===== src/rtl/ifetch_pkg.sv =====
// Shared types and constants for the instruction fetch stage.
package ifetch_pkg;

  localparam int INSTR_W = 32;
  localparam int ADDR_W  = 32;
  localparam logic [ADDR_W-1:0] PC_STEP = 32'd4;

  localparam logic [1:0] ST_IDLE  = 2'd0;
  localparam logic [1:0] ST_REQ   = 2'd1;
  localparam logic [1:0] ST_DRAIN = 2'd2;

  typedef struct packed {
    logic [INSTR_W-1:0] instr;
    logic [ADDR_W-1:0]  pc;
  } fifo_entry_t;

endpackage


===== src/rtl/ifetch_fifo.sv =====
// DEPTH-entry prefetch FIFO; head is combinational from storage, count registered.
// clear dominates push and pop.
module ifetch_fifo
  import ifetch_pkg::*;
#(
  parameter int DEPTH = 2,
  parameter int CW    = $clog2(DEPTH + 1)
) (
  input  logic          clk,
  input  logic          rst,
  input  logic          push,
  input  fifo_entry_t   push_data,
  input  logic          pop,
  input  logic          clear,
  output logic [CW-1:0] count,
  output fifo_entry_t   head
);

  localparam int AW = (DEPTH > 1) ? $clog2(DEPTH) : 1;

  fifo_entry_t   mem [DEPTH];
  logic [AW-1:0] rd_ptr;
  logic [AW-1:0] wr_ptr;

  always_ff @(posedge clk) begin
    if (rst || clear) begin
      rd_ptr <= '0;
      wr_ptr <= '0;
      count  <= '0;
    end else begin
      if (push) wr_ptr <= wr_ptr + AW'(1);
      if (pop)  rd_ptr <= rd_ptr + AW'(1);
      count <= count + CW'(push) - CW'(pop);
    end
  end

  // Storage carries no reset; a full FIFO may push into the slot being popped.
  always_ff @(posedge clk) begin
    if (push && !clear && !rst) mem[wr_ptr] <= push_data;
  end

  assign head = mem[rd_ptr];

endmodule


===== src/rtl/ifetch_unit.sv =====
// Fetch stage: owns the fetch PC, one outstanding imem read, prefetch FIFO to the IR.
// IFETCH_ALIGN_CHECK_EN makes misaligned redirects raise a sticky fetch_fault.
module ifetch_unit
  import ifetch_pkg::*;
#(
  parameter int          DEPTH    = 2,
  parameter logic [31:0] RESET_PC = 32'h0000_0000
) (
  input  logic        clk,
  input  logic        rst,
  input  logic        write_ir,
  input  logic        write_pc,
  input  logic [31:0] pc_next,
  output logic        imem_req,
  output logic [31:0] imem_addr,
  input  logic        imem_ack,
  input  logic [31:0] imem_rdata,
  output logic [31:0] I,
  output logic        W_IR_valid,
  output logic [31:0] pc_cur,
  output logic        fetch_fault
);

  localparam int CW = $clog2(DEPTH + 1);

  logic [1:0]        state;
  logic [ADDR_W-1:0] fa;
  logic [ADDR_W-1:0] tgt;
  logic [CW-1:0]     count;
  logic [CW-1:0]     count_nxt;
  fifo_entry_t       head;
  fifo_entry_t       push_data;
  logic              push;
  logic              pop;
  logic              fault_q;
  logic              fault_nxt;
  logic              fetch_ok;

`ifdef IFETCH_ALIGN_CHECK_EN
  assign tgt       = pc_next;
  assign fault_nxt = write_pc ? (pc_next[1:0] != 2'b00) : fault_q;

  always_ff @(posedge clk) begin
    if (rst) fault_q <= 1'b0;
    else     fault_q <= fault_nxt;
  end
`else
  logic unused_pc_low;
  assign unused_pc_low = ^pc_next[1:0];
  assign tgt       = {pc_next[31:2], 2'b00};
  assign fault_nxt = 1'b0;
  assign fault_q   = 1'b0;
`endif

  assign fetch_fault = fault_q;

  assign push      = (state == ST_REQ) && imem_ack && !write_pc;
  assign pop       = write_ir && W_IR_valid && !write_pc;
  assign push_data = '{instr: imem_rdata, pc: imem_addr};

  // Occupancy after this edge decides whether the next request may launch.
  assign count_nxt = write_pc ? '0 : count + CW'(push) - CW'(pop);
  assign fetch_ok  = !fault_nxt && (count_nxt < CW'(DEPTH));

  ifetch_fifo #(.DEPTH(DEPTH)) u_fifo (
    .clk       (clk),
    .rst       (rst),
    .push      (push),
    .push_data (push_data),
    .pop       (pop),
    .clear     (write_pc),
    .count     (count),
    .head      (head)
  );

  always_ff @(posedge clk) begin
    if (rst) begin
      state     <= ST_IDLE;
      fa        <= RESET_PC;
      imem_addr <= RESET_PC;
    end else begin
      if (write_pc)  fa <= tgt;
      else if (push) fa <= fa + PC_STEP;

      case (state)
        ST_IDLE: begin
          if (!write_pc && fetch_ok) begin
            state     <= ST_REQ;
            imem_addr <= fa;
          end
        end
        ST_REQ: begin
          if (imem_ack) begin
            state <= fetch_ok ? ST_REQ : ST_IDLE;
            if (fetch_ok) imem_addr <= write_pc ? tgt : fa + PC_STEP;
          end else if (write_pc) begin
            // Handshake stays up on the old address; the reply is thrown away.
            state <= ST_DRAIN;
          end
        end
        ST_DRAIN: begin
          if (imem_ack) state <= ST_IDLE;
        end
        default: state <= ST_IDLE;
      endcase
    end
  end

  assign imem_req   = (state != ST_IDLE);
  assign W_IR_valid = (count != '0);
  assign I          = W_IR_valid ? head.instr : '0;
  assign pc_cur     = W_IR_valid ? head.pc : '0;

endmodule


===== config.mk =====
export PLATFORM = asap7
export DESIGN_NAME = ifetch_unit
export DESIGN_NICKNAME = d
export VERILOG_FILES = /design/src/rtl/ifetch_pkg.sv /design/src/rtl/ifetch_fifo.sv /design/src/rtl/ifetch_unit.sv
export SDC_FILE = /design/constraint.sdc
export NUM_CORES = 1
export LEC_CHECK = 0
export BUFFER_PORTS_ARGS = -buffer_cell BUFx2_ASAP7_75t_R
export CAP_MARGIN = 20
export CORE_ASPECT_RATIO = 1.2
export CORE_MARGIN = 2
export CORE_UTILIZATION = 54
export CORNER = BC
export CTS_BUF_LIST = BUFx4_ASAP7_75t_R
export DETAILED_ROUTE_END_ITERATION = 10
export PLACE_DENSITY = 0.83
export SLEW_MARGIN = 10
export SYNTH_ARGS = -nofsm -noshare
export SYNTH_HDL_FRONTEND = slang
export SYNTH_HIERARCHICAL = 1
export SYNTH_MINIMUM_KEEP_SIZE = 0
export SYNTH_SLANG_ARGS = --single-unit

===== constraint.sdc =====
# times in ps, capacitances in fF
create_clock -name clk -period 240 [get_ports clk]
set_input_delay 72 -clock clk [delete_from_list [all_inputs] [get_ports clk]]
set_output_delay 72 -clock clk [all_outputs]
set_load 2 [all_outputs]

### Word level (Yosys, flattened, before mapping)

Memories as Yosys holds them, arrays and structs flattened. A register that Yosys moved wholly into a read port is not among the register bits.
Index checks and enable logic that the tools add are counted.

* memories: 1
* output and inout port bits: 99
* memory bits (writable): 128
* bits in registers: 70
* input bits: 69
* word-level logic and storage cells: 59

* reductions and logical operators: 18
* eq/ne operators: 7
* magnitude comparators: 1
* add/subtract/negate cells: 5
* mux-type cells: 20

Memories
* u_fifo.mem: words 2, bits a word 64, read ports 1, clocked after memory_dff 1, write ports 1, RTL line ifetch_fifo.sv:21 `fifo_entry_t mem [DEPTH];`

Operators with widths (count)
* 32-bit 2-to-1 mux: 8
* 32-bit case mux with 2 select lines: 1
* 32-bit by 3-bit adder with 32-bit output (second input constant): 1
* 2-bit 2-to-1 mux: 5
* 2-bit nonzero test: 4
* 1-bit logical AND: 7
* 2-bit inequality test (second input constant): 3
* 2-bit case mux with 3 select lines: 1
* 1-bit 2-to-1 mux: 5
* 4-bit AND reduction: 1
* 3-bit inequality test (second input constant): 1
* 3-bit AND reduction: 1
* 1-bit adder (second input constant): 2
* 2-bit by 1-bit adder with 2-bit output: 1
* 2-bit by 1-bit == test with 1-bit output (second input constant): 1
* 2-bit == test (second input constant): 1
* 1-bit zero test: 2
* 2-bit zero test: 1
* 2-bit less-than comparator (second input constant): 1
* 2-bit by 1-bit inequality test with 1-bit output (second input constant): 1
* 2-bit OR reduction: 1
* 2-bit by 1-bit subtractor with 2-bit output: 1
* 1-bit logical OR: 1

### Depth between registers and ports, before layout

Gate-level depths: netlist (run 1).

* depth in word-level cells: 10
* mapped depth: 9
* gate-level depth less buffers: 7

### By module

Netlist (run 1), hierarchy kept.

Modules (own cells, without submodules)
* ifetch_fifo: sequential area each 38.783 µm², area an instance 84.564 µm², cells an instance 644, instances 1
* ifetch_unit: sequential area each 18.079 µm², area an instance 67.535 µm², cells an instance 591, instances 1

### Worst setup path after synthesis (run 1)

Ideal clock, no wire load.

* path type: in2reg
* from: input port write_pc
* to: memory u_fifo/mem[0][31] (netlist name)
* stages: 8
* setup slack: -21.0 ps
* data required time: 225.0 ps
* setup time: 15.0 ps
* data arrival time: 246.0 ps
* cells stage by stage: INVx1 BUFx2 BUFx2 AND3x1 AND3x4 BUFx5 BUFx4f AO21x2

* word-level cells in the longest chain between the ends: 6

RTL lines
* from (decl): RTL line ifetch_unit.sv:12 `input logic write_pc,`
* 1-bit zero test: RTL line ifetch_unit.sv:57 `assign push = (state == ST_REQ) && imem_ack && !write_pc;`
* 1-bit logical AND: RTL line ifetch_unit.sv:57
* net push: RTL line ifetch_unit.sv:33 `logic push;`
* 1-bit logical AND (2 in series): RTL line ifetch_fifo.sv:39 `if (push && !clear && !rst) mem[wr_ptr] <= push_data;`
* 1-bit 2-to-1 mux: RTL line ifetch_fifo.sv:39
* 1-bit 2-to-1 mux (implied by the code): RTL line ifetch_fifo.sv:39
* to (decl): RTL line ifetch_fifo.sv:21

The timed path passes the listed nets, and every way through them passes these cells.

==> impl_metrics.toml, run 1 <==
[run_status]
status = "finished with violations"
violations = "negative setup slack"

[route]
ant_nets = 0
drc = 0
wl_per_cell_um = 2.01
drt-initial-drc-count = 236
wl_um = 3170
avgViaCountPerCell = 6.79
vias = 10700
firstDrtPassIters = 4

[worst_setup_path]
worst-path-buf-inv = 3
critPathRequiredTime_ps = 168
cpPeakStageDelay_ps = 54
startpoint_type = "flop"
crit_type = "flop to primary output"
slowest_stage = "DFFHQNx3"
worst_ep_arrival_time_ps = 212
worstPathMaxFanout = 28
cp-end-kind = "primary output"
cpLargestDelayFamily = "flip-flops"
crit_chain = "BUFx6f -> BUFx12f -> NAND2x1 -> OA21x2 -> AND2x2 -> BUFx2"

[timing]
slew-limit-headroom = 0.723
hold_viol = 0
max_freq_mhz = 3530
period_share = 1.18
fin_worst_skew_ps = 4.81
rsz0062_at_grt = "yes"
drv_slew = 0
setup_ws_ps = -43.6
finalSetupTns_ps = -2605
worst_pin_slew_ps = 88.5
setup_viol = 65
period_minus_slack_ps = 284

[cts]
htree_levels = 4
clock_sinks = 195
clockRootBuffer = "BUFx4"
ctsHoldBuffers = 0
cts_made_buffers = 17
clk_pin_slew_ps = 22
cts_buffer_depth = 2
cts_tree = "done"
clk_latency_ps = 58

[floorplan]
row_count = 67
die_w_um = 19.3
die_area_um2 = 432
initial_core_util = 0.552
core-area_um2 = 275
pin_count = 168
fp.dieH_um = 22.4

[synth]
ys_ff_latch = 195
synthFlopType = "DFFHQNx1"
async_flop_share = 0
synth_cell_types = 41
syn-cell-area_um2 = 152
avgSynthCellArea_um2 = 0.123
synth_common_cells = "195 x DFFHQNx1, 149 x AO21x1, 143 x NOR2x1"
synth.most_common_cell = "DFFHQNx1"
synth_top_cell_by_area = "DFFHQNx1"
syn_inst = 1235
yosys-top-cells-area = "DFFHQNx1 37%, AO21x1 8.6%, NOR2x1 8.2%, OA21x2 6.8%, NAND2x1 5.5%"
yosysSeqAreaShare = 0.374
yosysWarningCount = 33
yosysTopAreaCellShare = 0.374

[placed_design]
portBuffers = 162
gp_congestion = 0.546
place_worst_setup_slack_ps = -14.6
place_hpwl_um = 2360

[power_and_ir_drop]
p_leak_nw = 116
vdd_drop_max_v = 0.00701
p_total_mw = 3.08
powerDensity_mw_per_mm2 = 17700

[global_route]
grt_max_degree = 37
grt_first_pass_wirelength_um = 4970
overflow = 0
grt_use_total = 0.0871
first_global_vias = 10100

[layout]
n_fill_cell = 1513
multi_input_area_um2 = 79.8
diodes = 0
drive_gt1_frac = 0.412
area_growth_pct = 14.6
seq_area_um2 = 56.9
finalNetCount = 1501

[worst_hold_path]
hp-class = "input pin to flop"

[run]
maxCapViolations = 0
[worst register-to-register path, stage delays in order (launching register included)]
cell      delay [ps]
DFFHQNx2          52
OR4x1             35
OR4x2             47
OR4x1             41
XNOR2x1           21
OA211x2           24
OA21x2            17
[stage by stage]
stage	cell area [um^2]	hold WS (ps)	instances	utilization
finish	174	26.2	1577	0.633
global route	174	21.8	1577	0.633
CTS	173	23.5	1571	0.626
detailed placement	168	40.4	1534	0.610
global placement	168	40.4	1534	0.610
floorplan	153	39.0	1241	-
[logic make-up after synthesis]
logic type / Yosys count / synth area share
flops: 195 / 0.374
compound gates: 384 / 0.267
xor+xnor: 12 / 0.0129
other cells: 1 / 0.000288
buf+inv: 239 / 0.107
simple gates: 404 / 0.239
[final cells by class]
cell class | instances | share of cell area
repair buffers | 269 | 0.141
tie cells | 7 | 0.00176
flip-flops and latches | 195 | 0.326
clock buffers | 19 | 0.0111
well taps | 134 | 0.0224
inverters | 142 | 0.0358
clock inverters | 11 | 0.00468
multi-input cells | 800 | 0.457
[power breakdown]
part | internal, mW | leakage [nW] | switching, mW
Sequential | 1.48 | 28.5 | 0.136
Clock | 0.213 | 2.00 | 0.422
Combinational | 0.504 | 85.7 | 0.332
Total | 2.19 | 116 | 0.890
[registers in the layout (all words and copies together), names as in the netlist, named ones only]
register / cells
u_fifo/count: 2
u_fifo/mem: 128
imem_addr: 30
fa: 30
u_fifo/wr_ptr: 1
state: 2
u_fifo/rd_ptr: 1
[layout by cell type, fill, tap and decap left out, types with 4 or more instances in the layout]
| cell | instances |
|---|---|
| AND2x2 | 78 |
| OA211x2 | 44 |
| XNOR2x2 | 8 |
| BUFx3 | 72 |
| AO32x1 | 11 |
| AO21x2 | 20 |
| BUFx12f | 6 |
| NOR2x1 | 143 |
| INVx2 | 4 |
| BUFx2 | 153 |
| AOI21x1 | 16 |
| INVx3 | 7 |
| AO221x1 | 8 |
| NAND2x2 | 9 |
| NAND2x1 | 87 |
| AOI211x1 | 14 |
| AO21x1 | 149 |
| AND3x1 | 11 |
| BUFx4 | 19 |
| OR3x1 | 24 |
| OA31x2 | 4 |
| OR4x1 | 17 |
| BUFx6f | 36 |
| INVx1 | 140 |
| OR5x1 | 7 |
| OA21x2 | 101 |
| TIELOx1 | 7 |
| DFFHQNx1 | 193 |
| OR2x2 | 15 |
| OAI21x1 | 8 |
[final timing paths]
path                            cells past startpoint           start  slack (ps)                end
worst min register to register                      1    imem_addr[6]          41       imem_addr[6]
worst max register to register                      6          fa[11]           2      imem_addr[25]
worst min-delay path                                2  imem_rdata[19]          26  u_fifo/mem[0][51]
worst max-delay path                                6            flop         -44               I[6]
[per-layer routing]
metal | part of all wire | routed length (um) | vias to the layer above | GRT usage
M1 | - | - | 4455 | -
M2 | 0.39 | 1240 | 5628 | 0.196
M3 | 0.49 | 1560 | 535 | 0.181
M4 | 0.089 | 282 | 88 | 0.0253
M5 | 0.025 | 80 | 0 | 0.0196
M6 | 0 | 0 | 0 | 0
M7 | 0 | 0 | - | 0
[timing repair]
action,in CTS,in global routing
setup buffers,5,4
endpoints found under the setup margin,68,71
gates resized for setup,30,30
pin swaps,2,4
hold endpoints to repair,0,0
gates cloned,2,2
No activity file was read; power rests on OpenSTA's default activity.
==> inputs of run 2 (changes only) <==
ABC_AREA = 1   (was default)
BUFFER_PORTS_ARGS = -buffer_cell BUFx3_ASAP7_75t_R   (was -buffer_cell BUFx2_ASAP7_75t_R)
CTS_CLUSTER_SIZE = 25   (was default)
==> run 2 against run 1 <==
The flow still finishes with violations (negative setup slack). Synthesized area increased by 7.6%. Via count increased by 6.4%. Hold slack got worse by 1.1 ps. Critical path type unchanged. Critical endpoint is now pc_cur[21]. Largest cell class unchanged. Largest power group unchanged.
==> impl_metrics.toml, run 2 <==
[layout]
reg_top3 = "u_fifo/mem: 128 flops, fa: 30 flops, imem_addr: 30 flops"
finalNetCount = 1644
largest_register_ffs = 128
layout_common_cells = "212 x AO21x1, 206 x BUFx3, 201 x INVx1"
layout_commonest_cell = "AO21x1"
top_register = "u_fifo/mem"
area_growth_pct = 16.4
final_area_um2 = 191
drive_gt1_frac = 0.315
n_fill_cell = 1596
diodes = 0

[worst_hold_path]
min_from = "imem_rdata[1]"
hp-class = "input pin to flop"
holdPathStages = 3
hold_end = "u_fifo/mem[1][33]"

[power_and_ir_drop]
switching_share = 0.308
clock_power_share = 0.207
powerDensity_mw_per_mm2 = 15300
p_seq_frac = 0.517
vdd_drop_max_v = 0.00578
comb_power_share = 0.276
p_leak_nw = 131
p_sw_mw = 0.897
intPower_mw = 2.02

[worst_setup_path]
critPathRequiredTime_ps = 168
crit_type = "flop to primary output"
worstPathMaxFanout = 6
r2r_cells = 12
worst_ep_arrival_time_ps = 207
startpoint_type = "flop"
reg2reg_slack_ps = 8
r2r_start = "state[0]"
cp-end-kind = "primary output"
worstReg2RegEnd = "imem_addr[9]"

[synth]
yosys-top-cells-area = "DFFHQNx1 35%, AO21x1 11%, NOR2x1 10%, OAI21x1 6.8%, INVx1 5.5%"
synth_compound_area_frac = 0.283
synth_top_cell_by_area = "DFFHQNx1"
yosysTopAreaCellShare = 0.347
synthAdderAreaFrac = 0
synth_cell_types = 32
synth_common_cells = "212 x AO21x1, 206 x INVx1, 195 x DFFHQNx1"
yosys.area_share.simple = 0.251
async_flop_share = 0
syn-cell-area_um2 = 164
synthFlopType = "DFFHQNx1"
synth_xor_area_frac = 0.00490
synth.most_common_cell = "AO21x1"
syn_inst = 1389
avgSynthCellArea_um2 = 0.118
yosysWarningCount = 33
ys_ff_latch = 195
synth_comb_area_leader = "compound AO/OA/AOI/OAI gates"
yosysSeqAreaShare = 0.347

[route]
drc = 0
drt-initial-drc-count = 193
m4WireLength_um = 257
wl_um = 3450
vias = 11400
ant_nets = 0
wl_per_cell_um = 2.00
avgViaCountPerCell = 6.60
firstDrtPassIters = 4
wl_m2_um = 1260
wl_m3_um = 1830

[cts]
cts_tree = "done"
cts_made_buffers = 17
htree_levels = 4
clockRootBuffer = "BUFx4"
clk_pin_slew_ps = 21
clk_latency_ps = 58
cts_buffer_depth = 2
clock_sinks = 195

[floorplan]
initial_core_util = 0.547
core-area_um2 = 299
die_area_um2 = 459
fp.dieH_um = 23.1
pin_count = 168
die_w_um = 19.9
row_count = 70

[run_status]
violations = "negative setup slack"
status = "finished with violations"

[global_route]
grt_first_pass_wirelength_um = 5350
grt_max_degree = 33
first_global_vias = 10800
grt_use_total = 0.0891
overflow = 0

[timing]
hold_viol = 0
period_share = 1.16
setup_viol = 65
period_minus_slack_ps = 279
finalSetupTns_ps = -2308
max_freq_mhz = 3580
worst_pin_slew_ps = 70.6
setup_ws_ps = -39.2
rsz0062_at_grt = "yes"
fin_worst_skew_ps = 5.25
drv_slew = 0
slew-limit-headroom = 0.779

[placed_design]
portBuffers = 162
dpl_cell_area_um2 = 182
gp_congestion = 0.540
place_worst_setup_slack_ps = -10.5
place_hpwl_um = 2470

[run]
maxCapViolations = 0
-- run 2: worst max-delay path by stage --
| stage | end | slack, ps | depth (start not counted) |
|---|---|---|---|
| 3_3_place_gp | imem_addr[28] | -6 | 11 |
| 2_1_floorplan | imem_addr[29] | -0.9 | 11 |
| 3_5_place_dp | imem_addr[28] | -11 | 11 |
| 4_1_cts | pc_cur[21] | -40 | 6 |
| 6_report | pc_cur[21] | -39 | 6 |
| 5_1_grt | pc_cur[21] | -49 | 6 |
-- run 2: layer usage --
metal  global-route usage  part of all wire  vias to the layer above
M6                      0                 0                        0
M2                  0.188              0.37                     6039
M7                      0                 0                        -
M5                 0.0206             0.029                        0
M3                  0.196              0.53                      496
M1                      -                 -                     4758
M4                 0.0242             0.074                       99
-- run 2: per-stage QoR --
step	hold slack [ps]	total power, mW	cells	util
global placement	42.3	2.34	1672	0.608
CTS	21.3	2.92	1717	0.627
detailed placement	42.9	2.35	1672	0.608
floorplan	41.4	2.19	1393	-
finish	25.1	2.91	1725	0.637
global route	21.6	2.99	1725	0.637
-- run 2: layout make-up --
type / instances / area [um^2] / area share
Multi-Input combinational cell: 886 / 89.5 / 0.470
Tap cell: 140 / 4.08 / 0.0214
Timing Repair Buffer: 261 / 28.0 / 0.147
Clock inverter: 11 / 0.671 / 0.00352
Tie cell: 5 / 0.219 / 0.00115
Sequential cell: 195 / 56.9 / 0.299
Clock buffer: 18 / 1.84 / 0.00964
Inverter: 209 / 9.30 / 0.0488
-- run 2: repair_timing --
action / 4_1_cts / 5_1_grt
endpoints found under the setup margin: 75 / 84
setup buffers: 7 / 4
hold buffers: 0 / 0
pin swaps: 1 / 2
resized for setup: 28 / 32
cloned: 9 / 4
-- run 2: cell families after synthesis --
family                    count (synthesis)
xor gates and xnor gates                  5
and+or+nand+nor                         424
buffers and inverters                   307
AOI/OAI and AO/OA                       457
other                                     1
DFF                                     195
-- run 2: critical path: stages (launching register included) --
cell and delay, ps:
DFFHQNx3 53, BUFx6f 20, BUFx16f 19, NOR2x1 8
AO21x1 16, AND2x2 14, BUFx3 14
-- run 2: power by group through the flow --
stage	registers (mW)	clock network, mW	logic, mW
finish	1.51	0.604	0.804
global route	1.51	0.641	0.841
detailed placement	1.56	0	0.791
CTS	1.51	0.611	0.799
floorplan	1.55	0	0.647
global placement	1.55	0	0.783
==> inputs of run 3 (changes only) <==
CORE_MARGIN = 1   (was 2)
MAX_ROUTING_LAYER = M5   (was default)
==> run 3 against run 2 <==
The flow still finishes with violations (negative setup slack). Register-to-register slack about the same. Routed wire length down 8.6%. First-iteration DRC count up 15%. Die area down 18%. Highest routed layer unchanged. Worst setup slack better by 2.4 ps.
==> impl_metrics.toml, run 3 (synthesis results as in run 2) <==
[worst_setup_path]
worstPathMaxFanout = 21
startpoint_type = "flop"
crit_chain = "BUFx6f -> BUFx6f -> AO21x1 -> AND2x2 -> BUFx3"
path_common_cell = "BUFx6f"
crit_type = "flop to primary output"
r2r_cells = 12
worst_ep_arrival_time_ps = 205
cpPeakStageDelay_ps = 55
critPathRequiredTime_ps = 168
worstReg2RegEnd = "imem_addr[7]"
cp-end-kind = "primary output"
reg2reg_slack_ps = 7
slowest_stage = "DFFHQNx3"
r2r_start = "u_fifo/count[1]"

[power_and_ir_drop]
clock_power_share = 0.218
intPower_mw = 2.04
switching_share = 0.309
vdd_drop_max_v = 0.00687
p_sw_mw = 0.914
comb_power_share = 0.272
p_leak_nw = 129
powerDensity_mw_per_mm2 = 15500
p_seq_frac = 0.509

[floorplan]
die_area_um2 = 377
fp.dieH_um = 21.1
die_w_um = 17.9
initial_core_util = 0.547
core-area_um2 = 299
pin_count = 168
row_count = 70

[timing]
finalSetupTns_ps = -2200
hold_viol = 0
fin_worst_skew_ps = 5.81
rsz0062_at_grt = "yes"
setup_ws_ps = -36.8
period_share = 1.15
period_minus_slack_ps = 277
worst_pin_slew_ps = 62.6
slew-limit-headroom = 0.804
drv_slew = 0
setup_viol = 65
max_freq_mhz = 3610

[route]
vias = 11300
drc = 0
wl_per_cell_um = 1.82
firstDrtPassIters = 4
drt-initial-drc-count = 221
wl_um = 3160
avgViaCountPerCell = 6.51
ant_nets = 0

[cts]
cts_made_buffers = 17
cts_tree = "done"
clockRootBuffer = "BUFx4"
clk_latency_ps = 58
clock_sinks = 195
htree_levels = 4
cts_buffer_depth = 2
ctsHoldBuffers = 0
clk_pin_slew_ps = 23

[layout]
layout_common_cells = "220 x BUFx3, 212 x AO21x1, 202 x INVx1"
area_growth_pct = 16.4
fin_cells = 1738
diodes = 0
reg_top3 = "u_fifo/mem: 128 flops, fa: 30 flops, imem_addr: 30 flops"
finalNetCount = 1654
n_fill_cell = 1599
largest_register_ffs = 128
fin_util = 0.637
final_area_um2 = 190
top_register = "u_fifo/mem"
layout_commonest_cell = "BUFx3"
drive_gt1_frac = 0.324

[global_route]
grt_first_pass_wirelength_um = 5040
grt_use_total = 0.131
first_global_vias = 10800
overflow = 0
grt_max_degree = 45

[placed_design]
gp_congestion = 0.565
placed_cells = 1681
place_hpwl_um = 2310
place_worst_setup_slack_ps = -11.0
dpl_cell_area_um2 = 182
portBuffers = 162

[worst_hold_path]
min_from = "imem_rdata[28]"
holdPathStages = 3
hp-class = "input pin to flop"
hold_end = "u_fifo/mem[1][60]"

[run_status]
status = "finished with violations"
violations = "negative setup slack"

[run]
maxCapViolations = 0
[run 3: changes by cell type in the layout (fill, tap and decap cells not counted), sizes merged]
cell	delta
INV	+1
BUF	+12
[run 3: final cells by class]
class,instances,area [um^2],area share
Inverter,209,9.29,0.0488
Clock buffer,20,2.04,0.0107
Sequential cell,195,56.9,0.299
Timing Repair Buffer,271,27.4,0.144
Tie cell,5,0.219,0.00115
Multi-Input combinational cell,886,89.7,0.471
Tap cell,140,4.08,0.0214
Clock inverter,12,0.831,0.00436
[run 3: worst max-delay path: cells and delay by family, from the launching register on]
kind	cells	cell delay (ps)
and+or+nand+nor	1	14
DFF	1	55
AOI/OAI and AO/OA	1	19
buffers and inverters	3	53
[run 3: worst max path at each step]
stage / startpoint / endpoint / slack [ps] / depth (start not counted)
2_1_floorplan: write_pc / imem_addr[29] / -0.9 / 11
3_3_place_gp: imem_ack / imem_addr[9] / -8 / 12
3_5_place_dp: imem_ack / imem_addr[9] / -11 / 12
4_1_cts: flop / pc_cur[1] / -38 / 6
5_1_grt: flop / pc_cur[20] / -46 / 6
6_report: flop / pc_cur[12] / -37 / 5
[run 3: timing repair]
item	in CTS	in global routing
hold endpoints to repair	0	0
setup endpoints to repair	66	80
resized for setup	50	18
cloned	6	2
setup buffers	7	10
pin swaps	1	1
[run 3: through the flow]
| step | hold slack, ps | power, mW |
|---|---|---|
| 2_1_floorplan | 41.4 | 2.19 |
| 6_report | 25.3 | 2.95 |
| 4_1_cts | 22.4 | 2.95 |
| 3_5_place_dp | 43.0 | 2.35 |
| 5_1_grt | 21.6 | 3.04 |
| 3_3_place_gp | 42.2 | 2.34 |
[run 3: power by group through the flow]
| stage | combinational [mW] | clock [mW] | sequential [mW] |
|---|---|---|---|
| 2_1_floorplan | 0.647 | 0 | 1.55 |
| 3_3_place_gp | 0.782 | 0 | 1.55 |
| 3_5_place_dp | 0.789 | 0 | 1.56 |
| 4_1_cts | 0.798 | 0.651 | 1.50 |
| 5_1_grt | 0.841 | 0.687 | 1.51 |
| 6_report | 0.804 | 0.645 | 1.51 |
[run 3: metal layers]
metal | vias to the layer above | GRT usage | wire length (um)
M7 | - | - | 0
M5 | 0 | 0.0235 | 102
M2 | 5977 | 0.220 | 1200
M4 | 102 | 0.0190 | 204
M1 | 4781 | - | -
M6 | 0 | - | 0
M3 | 463 | 0.223 | 1650
